[src/rtl/teclado_pkg.sv]
// Shared types and helpers for the keypad front end (interfaz_teclado).
// Optional build macro used by the top: TECLADO_TIMEOUT_EN.
package teclado_pkg;

    localparam int MONTO_W = 32;

    typedef enum logic [1:0] {
        ST_SCAN         = 2'd0,
        ST_DEBOUNCE     = 2'd1,
        ST_EMIT         = 2'd2,
        ST_WAIT_RELEASE = 2'd3
    } estado_t;

    localparam logic [3:0] KEY_A         = 4'hA;
    localparam logic [3:0] KEY_B         = 4'hB;
    localparam logic [3:0] KEY_C         = 4'hC;
    localparam logic [3:0] KEY_D         = 4'hD;
    localparam logic [3:0] KEY_ASTERISCO = 4'hE;
    localparam logic [3:0] KEY_NUMERAL   = 4'hF;

    // Map a (row, column) position to its key code.
    function automatic logic [3:0] decodificar(input logic [1:0] fila, input logic [1:0] col);
        logic [3:0] codigo;
        case ({fila, col})
            4'h0:    codigo = 4'd1;
            4'h1:    codigo = 4'd2;
            4'h2:    codigo = 4'd3;
            4'h3:    codigo = KEY_A;
            4'h4:    codigo = 4'd4;
            4'h5:    codigo = 4'd5;
            4'h6:    codigo = 4'd6;
            4'h7:    codigo = KEY_B;
            4'h8:    codigo = 4'd7;
            4'h9:    codigo = 4'd8;
            4'hA:    codigo = 4'd9;
            4'hB:    codigo = KEY_C;
            4'hC:    codigo = KEY_ASTERISCO;
            4'hD:    codigo = 4'd0;
            4'hE:    codigo = KEY_NUMERAL;
            4'hF:    codigo = KEY_D;
            default: codigo = KEY_D;
        endcase
        return codigo;
    endfunction

    function automatic logic [2:0] contar_ceros(input logic [3:0] cols);
        logic [2:0] n;
        n = 3'd0;
        for (int i = 0; i < 4; i++) begin
            if (!cols[i]) begin
                n = n + 3'd1;
            end else begin
                n = n;
            end
        end
        return n;
    endfunction

    // Index of the lowest low column; only meaningful when exactly one is low.
    function automatic logic [1:0] columna_activa(input logic [3:0] cols);
        logic [1:0] idx;
        if (!cols[0]) begin
            idx = 2'd0;
        end else if (!cols[1]) begin
            idx = 2'd1;
        end else if (!cols[2]) begin
            idx = 2'd2;
        end else begin
            idx = 2'd3;
        end
        return idx;
    endfunction

    function automatic logic es_digito(input logic [3:0] codigo);
        return (codigo <= 4'd9);
    endfunction

endpackage

[src/rtl/acumulador_monto.sv]
// Decimal amount accumulator: pushes digits into a binary value, commits it
// on request and flags digits rejected once the digit limit is reached.
module acumulador_monto
    import teclado_pkg::*;
#(
    parameter int MAX_DIGITOS = 9
) (
    input  logic               clk,
    input  logic               rst,
    input  logic               push,
    input  logic [3:0]         digito,
    input  logic               commit,
    input  logic               clear,
    output logic [MONTO_W-1:0] monto,
    output logic               monto_stb,
    output logic               desborde_stb,
    output logic               hay_digitos
);

    localparam int CW = $clog2(MAX_DIGITOS + 1);
    localparam logic [CW-1:0] MAX_CNT = CW'(MAX_DIGITOS);

    logic [MONTO_W-1:0] acc_r;
    logic [CW-1:0]      cnt_r;
    logic [MONTO_W-1:0] monto_r;
    logic               monto_stb_r;
    logic               desborde_r;
    logic [MONTO_W-1:0] acc_x10_s;

    // acc*10 + d built from shifts so no multiplier is inferred.
    assign acc_x10_s = (acc_r << 3) + (acc_r << 1) + {{(MONTO_W-4){1'b0}}, digito};

    // Accumulator, digit count and registered commit/overflow strobes; clear wins.
    always_ff @(posedge clk) begin
        if (!rst) begin
            acc_r       <= {MONTO_W{1'b0}};
            cnt_r       <= {CW{1'b0}};
            monto_r     <= {MONTO_W{1'b0}};
            monto_stb_r <= 1'b0;
            desborde_r  <= 1'b0;
        end else begin
            monto_stb_r <= 1'b0;
            desborde_r  <= 1'b0;
            if (clear) begin
                acc_r <= {MONTO_W{1'b0}};
                cnt_r <= {CW{1'b0}};
            end else if (push) begin
                if (cnt_r < MAX_CNT) begin
                    acc_r <= acc_x10_s;
                    cnt_r <= cnt_r + CW'(1'b1);
                end else begin
                    desborde_r <= 1'b1;
                end
            end else if (commit && (cnt_r != {CW{1'b0}})) begin
                monto_r     <= acc_r;
                monto_stb_r <= 1'b1;
                acc_r       <= {MONTO_W{1'b0}};
                cnt_r       <= {CW{1'b0}};
            end else begin
                acc_r <= acc_r;
            end
        end
    end

    assign monto        = monto_r;
    assign monto_stb    = monto_stb_r;
    assign desborde_stb = desborde_r;
    assign hay_digitos  = (cnt_r != {CW{1'b0}});

endmodule

[src/rtl/interfaz_teclado.sv]
// 4x4 keypad scanner/debouncer with PIN digit and decimal amount outputs.
// Optional build macro TECLADO_TIMEOUT_EN clears a stale partial amount.
module interfaz_teclado
    import teclado_pkg::*;
#(
    parameter int SCAN_CYCLES     = 2,
    parameter int DEBOUNCE_CYCLES = 4,
    parameter int MAX_DIGITOS     = 9,
    parameter int TIMEOUT_CYCLES  = 1000
) (
    input  logic               clk,
    input  logic               rst,
    output logic [3:0]         filas,
    input  logic [3:0]         columnas,
    input  logic               modo_monto,
    output logic [3:0]         digito,
    output logic               digito_stb,
    output logic [MONTO_W-1:0] monto,
    output logic               monto_stb,
    output logic               error_desborde
);

    localparam int SCW = $clog2(SCAN_CYCLES + 1);
    localparam int DBW = $clog2(DEBOUNCE_CYCLES + 1);
    localparam logic [SCW-1:0] SCAN_ULT = SCW'(SCAN_CYCLES - 1);
    localparam logic [DBW-1:0] DEB_ULT  = DBW'(DEBOUNCE_CYCLES - 1);

    logic [3:0]     col_meta_r, col_sync_r;
    estado_t        estado_r, estado_s;
    logic [1:0]     fila_r, fila_s, lat_fila_r, lat_fila_s;
    logic [3:0]     lat_pat_r, lat_pat_s, filas_r;
    logic [SCW-1:0] scan_cnt_r, scan_cnt_s;
    logic [DBW-1:0] deb_cnt_r, deb_cnt_s;
    logic [1:0]     tag1_fila_r, tag2_fila_r;
    logic           tag1_ult_r, tag2_ult_r, ult_s, tag_ok_s;
    logic [3:0]     digito_r, digito_s, codigo_s;
    logic           digito_stb_r, digito_stb_s;
    logic           modo_prev_r, cambio_modo_s;
    logic           emit_s, push_s, commit_s, borrar_tecla_s, clear_s, timeout_s;
    logic           hay_digitos_s;
    logic [2:0]     n_ceros_s;

    // Two-flop synchronizer for the asynchronous column inputs.
    always_ff @(posedge clk) begin
        if (!rst) begin
            col_meta_r <= 4'hF;
            col_sync_r <= 4'hF;
        end else begin
            col_meta_r <= columnas;
            col_sync_r <= col_meta_r;
        end
    end

    // The tag pipeline follows the synchronizer, so col_sync_r is always
    // attributed to the row that was actually driven when it was captured.
    assign tag_ok_s      = (tag2_fila_r == lat_fila_r);
    assign n_ceros_s     = contar_ceros(col_sync_r);
    assign codigo_s      = decodificar(lat_fila_r, columna_activa(lat_pat_r));
    assign cambio_modo_s = modo_monto ^ modo_prev_r;
    assign clear_s       = cambio_modo_s | timeout_s | borrar_tecla_s;

    // Next-state, row rotation, debounce counting and EMIT decode.
    always_comb begin
        estado_s       = estado_r;
        fila_s         = fila_r;
        scan_cnt_s     = scan_cnt_r;
        deb_cnt_s      = deb_cnt_r;
        lat_fila_s     = lat_fila_r;
        lat_pat_s      = lat_pat_r;
        ult_s          = 1'b0;
        digito_s       = digito_r;
        digito_stb_s   = 1'b0;
        emit_s         = 1'b0;
        push_s         = 1'b0;
        commit_s       = 1'b0;
        borrar_tecla_s = 1'b0;
        case (estado_r)
            ST_SCAN: begin
                if (scan_cnt_r == SCAN_ULT) begin
                    ult_s      = 1'b1;
                    scan_cnt_s = {SCW{1'b0}};
                    fila_s     = fila_r + 2'd1;
                end else begin
                    scan_cnt_s = scan_cnt_r + SCW'(1'b1);
                end
                if (tag2_ult_r && (n_ceros_s == 3'd1)) begin
                    lat_fila_s = tag2_fila_r;
                    lat_pat_s  = col_sync_r;
                    fila_s     = tag2_fila_r;
                    scan_cnt_s = {SCW{1'b0}};
                    deb_cnt_s  = {DBW{1'b0}};
                    estado_s   = ST_DEBOUNCE;
                end else if (tag2_ult_r && (n_ceros_s > 3'd1)) begin
                    lat_fila_s = tag2_fila_r;
                    fila_s     = tag2_fila_r;
                    scan_cnt_s = {SCW{1'b0}};
                    deb_cnt_s  = {DBW{1'b0}};
                    estado_s   = ST_WAIT_RELEASE;
                end else begin
                    estado_s = ST_SCAN;
                end
            end
            ST_DEBOUNCE: begin
                if (!tag_ok_s) begin
                    deb_cnt_s = deb_cnt_r;
                end else if (col_sync_r != lat_pat_r) begin
                    fila_s     = lat_fila_r + 2'd1;
                    scan_cnt_s = {SCW{1'b0}};
                    estado_s   = ST_SCAN;
                end else if (deb_cnt_r == DEB_ULT) begin
                    deb_cnt_s = {DBW{1'b0}};
                    estado_s  = ST_EMIT;
                end else begin
                    deb_cnt_s = deb_cnt_r + DBW'(1'b1);
                end
            end
            ST_EMIT: begin
                emit_s    = 1'b1;
                deb_cnt_s = {DBW{1'b0}};
                estado_s  = ST_WAIT_RELEASE;
                if (modo_monto) begin
                    if (es_digito(codigo_s)) begin
                        push_s = 1'b1;
                    end else if (codigo_s == KEY_NUMERAL) begin
                        commit_s = 1'b1;
                    end else if (codigo_s == KEY_ASTERISCO) begin
                        borrar_tecla_s = 1'b1;
                    end else begin
                        push_s = 1'b0;
                    end
                end else begin
                    if (es_digito(codigo_s)) begin
                        digito_s     = codigo_s;
                        digito_stb_s = 1'b1;
                    end else begin
                        digito_stb_s = 1'b0;
                    end
                end
            end
            ST_WAIT_RELEASE: begin
                if (!tag_ok_s) begin
                    deb_cnt_s = deb_cnt_r;
                end else if (col_sync_r != 4'hF) begin
                    deb_cnt_s = {DBW{1'b0}};
                end else if (deb_cnt_r == DEB_ULT) begin
                    deb_cnt_s  = {DBW{1'b0}};
                    fila_s     = lat_fila_r + 2'd1;
                    scan_cnt_s = {SCW{1'b0}};
                    estado_s   = ST_SCAN;
                end else begin
                    deb_cnt_s = deb_cnt_r + DBW'(1'b1);
                end
            end
            default: begin
                estado_s = ST_SCAN;
            end
        endcase
    end

    // FSM, scan, latch and PIN output registers.
    always_ff @(posedge clk) begin
        if (!rst) begin
            estado_r     <= ST_SCAN;
            fila_r       <= 2'd0;
            filas_r      <= 4'b1110;
            scan_cnt_r   <= {SCW{1'b0}};
            deb_cnt_r    <= {DBW{1'b0}};
            lat_fila_r   <= 2'd0;
            lat_pat_r    <= 4'hF;
            tag1_fila_r  <= 2'd0;
            tag2_fila_r  <= 2'd0;
            tag1_ult_r   <= 1'b0;
            tag2_ult_r   <= 1'b0;
            digito_r     <= 4'd0;
            digito_stb_r <= 1'b0;
            modo_prev_r  <= modo_monto;
        end else begin
            estado_r     <= estado_s;
            fila_r       <= fila_s;
            filas_r      <= ~(4'b0001 << fila_s);
            scan_cnt_r   <= scan_cnt_s;
            deb_cnt_r    <= deb_cnt_s;
            lat_fila_r   <= lat_fila_s;
            lat_pat_r    <= lat_pat_s;
            tag1_fila_r  <= fila_r;
            tag2_fila_r  <= tag1_fila_r;
            tag1_ult_r   <= ult_s;
            tag2_ult_r   <= tag1_ult_r;
            digito_r     <= digito_s;
            digito_stb_r <= digito_stb_s;
            modo_prev_r  <= modo_monto;
        end
    end

`ifdef TECLADO_TIMEOUT_EN
    localparam int TW = $clog2(TIMEOUT_CYCLES + 1);
    localparam logic [TW-1:0] TIMEOUT_MAX = TW'(TIMEOUT_CYCLES);
    logic [TW-1:0] inactivo_r;

    // Cycles since the last EMIT, saturating at the limit.
    always_ff @(posedge clk) begin
        if (!rst) begin
            inactivo_r <= {TW{1'b0}};
        end else if (emit_s) begin
            inactivo_r <= {TW{1'b0}};
        end else if (inactivo_r != TIMEOUT_MAX) begin
            inactivo_r <= inactivo_r + TW'(1'b1);
        end else begin
            inactivo_r <= inactivo_r;
        end
    end

    assign timeout_s = (inactivo_r == TIMEOUT_MAX) && modo_monto && hay_digitos_s && !emit_s;
`else
    logic [31:0] timeout_unused_s;
    assign timeout_unused_s = {TIMEOUT_CYCLES[30:0], hay_digitos_s};
    assign timeout_s        = 1'b0;
`endif

    acumulador_monto #(
        .MAX_DIGITOS (MAX_DIGITOS)
    ) u_acumulador (
        .clk          (clk),
        .rst          (rst),
        .push         (push_s),
        .digito       (codigo_s),
        .commit       (commit_s),
        .clear        (clear_s),
        .monto        (monto),
        .monto_stb    (monto_stb),
        .desborde_stb (error_desborde),
        .hay_digitos  (hay_digitos_s)
    );

    assign filas      = filas_r;
    assign digito     = digito_r;
    assign digito_stb = digito_stb_r;

endmodule

[config.mk]
export PLATFORM = asap7
export DESIGN_NAME = interfaz_teclado
export DESIGN_NICKNAME = d
export VERILOG_FILES = /design/src/rtl/teclado_pkg.sv /design/src/rtl/acumulador_monto.sv /design/src/rtl/interfaz_teclado.sv
export SDC_FILE = /design/constraint.sdc
export NUM_CORES = 1
export LEC_CHECK = 0
export ABC_AREA = 1
export BUFFER_PORTS_ARGS = -buffer_cell BUFx2_ASAP7_75t_R
export CAP_MARGIN = 30
export CORE_UTILIZATION = 56
export CORNER = TC
export CTS_CLUSTER_DIAMETER = 20
export CTS_CLUSTER_SIZE = 25
export DETAILED_ROUTE_END_ITERATION = 8
export GPL_TIMING_DRIVEN = 0
export PLACE_DENSITY_LB_ADDON = 0.08
export SYNTH_ARGS = -nofsm -noshare
export SYNTH_HDL_FRONTEND = slang
export SYNTH_HIERARCHICAL = 1
export SYNTH_MINIMUM_KEEP_SIZE = 0
export SYNTH_SLANG_ARGS = --single-unit
[constraint.sdc]
# times in ps, capacitances in fF
create_clock -name clk -period 488 [get_ports clk]
set_clock_uncertainty 10 [all_clocks]
set_input_delay 146.4 -clock clk [delete_from_list [all_inputs] [get_ports clk]]
set_output_delay 146.4 -clock clk [all_outputs]
set_load 5 [all_outputs]
==> results of run 1 <==
==> layout make-up <==
cell class,count,area [um^2],area share (%)
buffer,46,4.81,3.41
clock buffer,10,1.04,0.734
clock inverter,6,1.56,1.11
inverter,193,8.79,6.23
multi-input combinational,752,83.4,59.1
sequential,109,31.8,22.5
tap,110,3.21,2.27
timing repair buffer,82,6.52,4.62
==> registers in the layout, indices dropped and copies added, names as in the netlist, 2 cells and up <==
register	flops
col_meta_r	4
col_sync_r	4
deb_cnt_r	3
digito	4
estado_r	2
fila_r	2
filas	4
lat_fila_r	2
lat_pat_r	4
scan_cnt_r	2
tag1_fila_r	2
tag2_fila_r	2
u_acumulador/acc_r	32
u_acumulador/cnt_r	4
u_acumulador/monto	32
==> critical path, stage by stage (launching register included) <==
cell and delay (ps):
DFFHQNx1 60, BUFx6f 25, OR3x1 37, NOR2x1 15, NOR2x1 17, INVx2 12
INVx2 9, FAx1 38, BUFx3 28, BUFx3 21, NAND2x2 9, NAND2x1 12
INVx1 10, AOI21x1 27, AOI21x1 32, OAI21x1 28, NAND2x1 14, NAND2x1 19
OR2x2 24, NAND2x1 10, AOI21x1 12
==> cell usage in the layout, fill, tap and decap left out, types with 2 or more instances in the layout <==
| cell | Yosys | final |
|---|---|---|
| AOI21x1 | 113 | 113 |
| FAx1 | 2 | 2 |
| AO32x1 | 2 | 2 |
| NOR2x2 | 21 | 22 |
| MAJx2 | 5 | 5 |
| NAND3x1 | 12 | 12 |
| INVx2 | 13 | 15 |
| OA211x2 | 35 | 35 |
| NAND2x2 | 20 | 22 |
| NOR3x1 | 2 | 2 |
| INVx3 | 1 | 2 |
| OAI22x1 | 2 | 2 |
| BUFx4 | 0 | 9 |
| OR3x1 | 9 | 9 |
| NAND2x1 | 156 | 154 |
| XNOR2x2 | 19 | 19 |
| AND3x2 | 2 | 2 |
| NOR2x1 | 114 | 113 |
| AND2x2 | 28 | 28 |
| INVx1 | 178 | 176 |
| AND4x1 | 3 | 3 |
| DFFHQNx1 | 109 | 108 |
| AO21x1 | 34 | 34 |
| BUFx2 | 18 | 67 |
| BUFx4f | 7 | 8 |
| OAI21x1 | 69 | 69 |
| BUFx3 | 8 | 40 |
| BUFx6f | 12 | 13 |
| OR2x2 | 13 | 13 |
| CKINVDCx6p67 | 0 | 2 |
| XOR2x2 | 56 | 56 |
| AND3x1 | 9 | 9 |
| OA21x2 | 8 | 8 |
| XOR2x1 | 12 | 12 |
==> path summary, 6_finish.rpt <==
kind                                         end                       from  cells past startpoint
max          u_acumulador/acc_r[27]$_SDFFE_PP0P_  lat_pat_r[0]$_SDFFE_PN1P_                     20
min                     col_sync_r[2]$_SDFF_PN1_   col_meta_r[2]$_SDFF_PN1_                      1
max reg2reg  u_acumulador/acc_r[27]$_SDFFE_PP0P_  lat_pat_r[0]$_SDFFE_PN1P_                     20
min reg2reg             col_sync_r[2]$_SDFF_PN1_   col_meta_r[2]$_SDFF_PN1_                      1
==> kinds of logic (layout without fill, tap and decap cells) <==
group / Yosys count / in the layout / share of synthesized area [%]
xor+xnor: 88 / 88 / 11.1
fa+ha+maj: 7 / 7 / 0.828
buf+inv: 239 / 337 / 10.6
compound gates: 267 / 267 / 23.5
flops: 109 / 109 / 24.7
simple gates: 390 / 390 / 29.3
==> metal layers <==
layer,vias up,wire length [um]
M7,-,0
M6,0,0
M5,0,32
M4,36,119
M3,294,1180
M2,4677,1010
M1,3586,-
==> power breakdown <==
group	total, mW	switching (mW)	leakage [nW]	internal [mW]
clock	0.153	0.105	2.20	0.0478
sequential	0.286	0.00703	23.9	0.279
combinational	0.110	0.0677	118	0.0425
total	0.550	0.180	144	0.370
==> repair_timing <==
| action | CTS | global route |
|---|---|---|
| endpoints found under the hold margin | 0 | 0 |
| setup buffers | 15 | 18 |
| setup endpoints to repair | 46 | 39 |
| cloned | 0 | 0 |
| resized for setup | 2 | 3 |
| pin swaps | 11 | 38 |
==> impl_metrics.csv, run 1 <==
group,metric,value,unit
timing,layout_setup_ws,0.852,ps
global_routing,track_usage,9.81,%
timing,setup_tns,0,ps
final_layout,antenna_cells,0,
clock_network,path_clk_slew,35,ps
global_routing,grt_use_m3,20.2,%
place,place.port_buffers,49,
clock_network,clockBufferDepth,2,
clock_network,clock-root-buffer,"BUFx4",
outcome,outcome,"finished, final reports clean",
final_layout,utilization,62.8,%
pwr,power,0.550,mW
critical_path,r2r_slack,0.9,ps
final_layout,num-fill-cells,1287,
global_routing,grt_pass1_vias,8050,
timing,worst_pin_slew,91.9,ps
route,wl_per_cell,1.79,um
place,placed_cells,1259,
logic_synthesis,yosys-top-cells-count,"178 x INVx1, 156 x NAND2x1, 114 x NOR2x1, 113 x AOI21x1, 109 x DFFHQNx1",
route,vias_per_cell,6.57,
hold_path,hold_class,"flop to flop",
logic_synthesis,synth-seq-cells,109,
logic_synthesis,synth_warnings,33,
place,dpl_cell_area,135,um^2
final_layout,layout.nets,1202,
critical_path,crit_path_end_kind,"flop",
logic_synthesis,yosys_most_used_dff,"DFFHQNx1",
global_routing,grt_pass1_wl,3830,um
logic_synthesis,synth_cells,1100,
route,detail-route-antenna-nets,0,
clock_network,cts_hold_buf,0,
global_routing,grt_util_m2,23.8,%
logic_synthesis,netlist-cell-type-count,40,
logic_synthesis,synth.most_common_cell,"INVx1",
final_layout,final_cells,1308,
logic_synthesis,async_flop_share,0,%
route,routed-via-count,8593,
global_routing,grt.busiest_layer,"M2",
logic_synthesis,syn-num-nets,1109,
pwr,ir_drop,2.00,mV
route,routed_wl,2350,um
timing,setup_viol,0,
global_routing,grt_max_degree,21,
die,die_y,17.2,um
die,core-area,225,um^2
die,dieWidth,17.2,um
timing,min_period_over_period,99.8,%
timing,timing.fmax,2050,MHz
clock_network,clkSinkCount,109,
logic_synthesis,syn_area,129,um^2
critical_path,cp_max_fo,7,
final_layout,drive_gt1_share,31.1,%
global_routing,overflow,0,
logic_synthesis,ys_seq_area_share,24.7,%
route,dr.pass1.iters,4,
clock_network,cts_tree,"built",
route,drtIter0Drc,148,
die,start_util,57.3,%
critical_path,cp.arrival,533,ps
die,die-area,294,um^2
timing,relSlewSlack,71.3,%
final_layout,area_growth,9.73,%
timing,layout_min_cycle_time,487,ps
place,place_ws,-74.0,ps
final_layout,design_area,141,um^2
critical_path,required,534,ps
place,dp_hpwl,1870,um
logic_synthesis,synth_top_cell_area_share,24.7,%
timing,slew_viol_final,0,
timing,rsz0062_at_grt,"yes",
critical_path,worstSetupStartpointType,"flop",
die,io_pins,50,
timing,hold_viol,0,
route,drc_errors,0,
logic_synthesis,yosysTopAreaCell,"DFFHQNx1",
flow_run,cap_violations,0,
clock_network,cts_htree_levels,3,
global_routing,grtUsagem4,1.67,%
place,globalplace.congestion,0.590,
pwr,p_leak,144,nW
timing,hold_ws,32.2,ps
logic_synthesis,synthesis.area_per_instance,0.117,um^2
clock_network,insertion_delay,72,ps
pwr,power.density,3900,nW/um^2
logic_synthesis,synthTopCellsByArea,"DFFHQNx1 25%, NAND2x1 11%, AOI21x1 10%",
die,fp-row-count,55,
clock_network,cts_buffers,9,
critical_path,path_class,"flop to flop",
No activity file was read; power rests on OpenSTA's default activity.
==> run 2: changes to the inputs <==
--- a/config.mk
+++ b/config.mk
@@ -14,7 +14,7 @@
 export CTS_CLUSTER_SIZE = 25
 export DETAILED_ROUTE_END_ITERATION = 8
 export GPL_TIMING_DRIVEN = 0
-export PLACE_DENSITY_LB_ADDON = 0.08
+export PLACE_DENSITY = 0.79
 export SYNTH_ARGS = -nofsm -noshare
 export SYNTH_HDL_FRONTEND = slang
 export SYNTH_HIERARCHICAL = 1
==> impl_metrics.csv, run 2 (synthesis gave the netlist of run 1 again) <==
group,metric,value,unit
clock_network,clockBufferDepth,2,
timing,setup_viol,2,
clock_network,cts_htree_levels,3,
timing,layout_min_cycle_time,489,ps
die,core-area,225,um^2
route,dr_wl_m4,129,um
critical_path,startpoint,"lat_pat_r[2]$_SDFFE_PN1P_",
hold_path,whs_path_depth,1,
timing,timing.fmax,2040,MHz
route,drtIter0Drc,141,
clock_network,cts_hold_buf,0,
route,wl_per_cell,1.75,um
hold_path,hold_class,"flop to flop",
route,top_layer_used,"M5",
clock_network,clkSinkCount,109,
critical_path,worstSetupStartpointType,"flop",
pwr,power.density,4000,nW/um^2
place,globalplace.congestion,0.573,
critical_path,cp_max_fo,5,
die,die_y,17.2,um
global_routing,grt_max_degree,21,
hold_path,min_from,"col_meta_r[1]$_SDFF_PN1_",
die,fp-row-count,55,
route,dr_wl_m3,1180,um
global_routing,grt_pass1_wl,3770,um
place,place_ws,-79.5,ps
timing,min_period_over_period,100,%
final_layout,drive_gt1_share,31.2,%
route,drt-m2-wl,948,um
timing,setup_tns,-1.56,ps
place,dp_hpwl,1840,um
clock_network,cts_buffers,9,
final_layout,antenna_cells,0,
timing,worst_pin_slew,88.0,ps
place,dpl_cell_area,135,um^2
route,routed-via-count,8409,
final_layout,final_common_cell,"INVx1",
pwr,ir_drop,1.73,mV
final_layout,area_growth,9.64,%
final_layout,mostFrequentLayoutCells,"176 x INVx1, 153 x NAND2x1, 114 x NOR2x1",
die,start_util,57.3,%
clock_network,insertion_delay,73,ps
timing,hold_viol,0,
die,dieWidth,17.2,um
place,place.port_buffers,49,
route,drc_errors,0,
final_layout,num-fill-cells,1223,
route,routed_wl,2290,um
global_routing,track_usage,9.64,%
final_layout,design_area,141,um^2
pwr,p_leak,144,nW
critical_path,required,533,ps
timing,layout_setup_ws,-1.33,ps
timing,relSlewSlack,72.5,%
critical_path,crit_path_end_kind,"flop",
global_routing,grt_pass1_vias,8060,
critical_path,rr_worst_depth,18,
critical_path,r2r_end,"u_acumulador/acc_r[27]$_SDFFE_PP0P_",
timing,rsz0062_at_grt,"yes",
critical_path,r2r_slack,-1,ps
final_layout,layout.nets,1203,
route,detail-route-antenna-nets,0,
critical_path,regToRegStartpoint,"lat_pat_r[2]$_SDFFE_PN1P_",
critical_path,cp.arrival,534,ps
global_routing,overflow,0,
outcome,outcome,"finished with violations",
flow_run,cap_violations,0,
route,vias_per_cell,6.42,
clock_network,clock-root-buffer,"BUFx4",
clock_network,path_clk_slew,39,ps
route,dr.pass1.iters,4,
die,io_pins,50,
clock_network,cts_tree,"built",
hold_path,holdPathEnd,"col_sync_r[1]$_SDFF_PN1_",
outcome,failed_checks,"setup timing",
die,die-area,294,um^2
timing,hold_ws,34.2,ps
timing,slew_viol_final,0,
critical_path,path_class,"flop to flop",
run 2: changes by cell type in the layout (fill, tap and decap cells not counted), sizes merged:
cell and delta:
BUF +2, CKINVDC -2, INV +1
run 2: worst max-delay path, cell delays in order (launching register included):
cell      delay [ps]
DFFHQNx2          78
OR3x1             41
NOR2x1            14
NOR2x1            19
INVx2             14
INVx2             10
FAx1              49
BUFx3             29
BUFx6f            19
BUFx3             17
NAND2x1           13
AOI21x1           24
AOI21x1           32
OAI21x1           23
NAND2x1           19
NAND2x1           14
AOI21x1           15
NAND2x1           15
AOI21x1           12
run 2: what timing repair did:
action	CTS	global route
endpoints found under the setup margin	30	57
setup buffers	13	21
resized for setup	0	5
pin swaps	14	36
endpoints found under the hold margin	0	0
run 2: how the worst max path moves through the flow:
stage | endpoint | cells past startpoint
after CTS | u_acumulador/acc_r[23]$_SDFFE_PP0P_ | 18
after global routing | u_acumulador/acc_r[27]$_SDFFE_PP0P_ | 19
after global placement | u_acumulador/acc_r[24]$_SDFFE_PP0P_ | 16
after floorplan | u_acumulador/acc_r[24]$_SDFFE_PP0P_ | 17
final | u_acumulador/acc_r[27]$_SDFFE_PP0P_ | 18
after detailed placement | u_acumulador/acc_r[24]$_SDFFE_PP0P_ | 16
run 2: cell type report:
type	count	area (um^2)	share of cell area, %
clock buffer	11	1.33	0.941
multi-input combinational	752	83.4	59.1
buffer	46	4.84	3.43
tap	110	3.21	2.28
inverter	193	8.79	6.24
clock inverter	5	1.04	0.734
timing repair buffer	83	6.60	4.69
sequential	109	31.8	22.6
run 2: layer usage:
layer | vias up | global-route usage (%)
M5 | 0 | 1.76
M4 | 52 | 1.92
M6 | 0 | 0
M7 | - | 0
M3 | 246 | 20.4
M1 | 3586 | -
M2 | 4525 | 22.5
run 2: per-stage QoR:
stage	cells	utilization, %	total power [mW]
final	1309	62.8	0.563
after global routing	1309	62.8	0.579
after CTS	1288	61.9	0.561
after detailed placement	1259	60.3	0.405
after global placement	1259	60.3	0.404
after floorplan	1100	-	0.391
run 2: power breakdown:
part           total (mW)  internal [mW]  switching (mW)
logic               0.113         0.0448          0.0682
registers           0.287          0.279         0.00717
clock network       0.163         0.0597           0.104
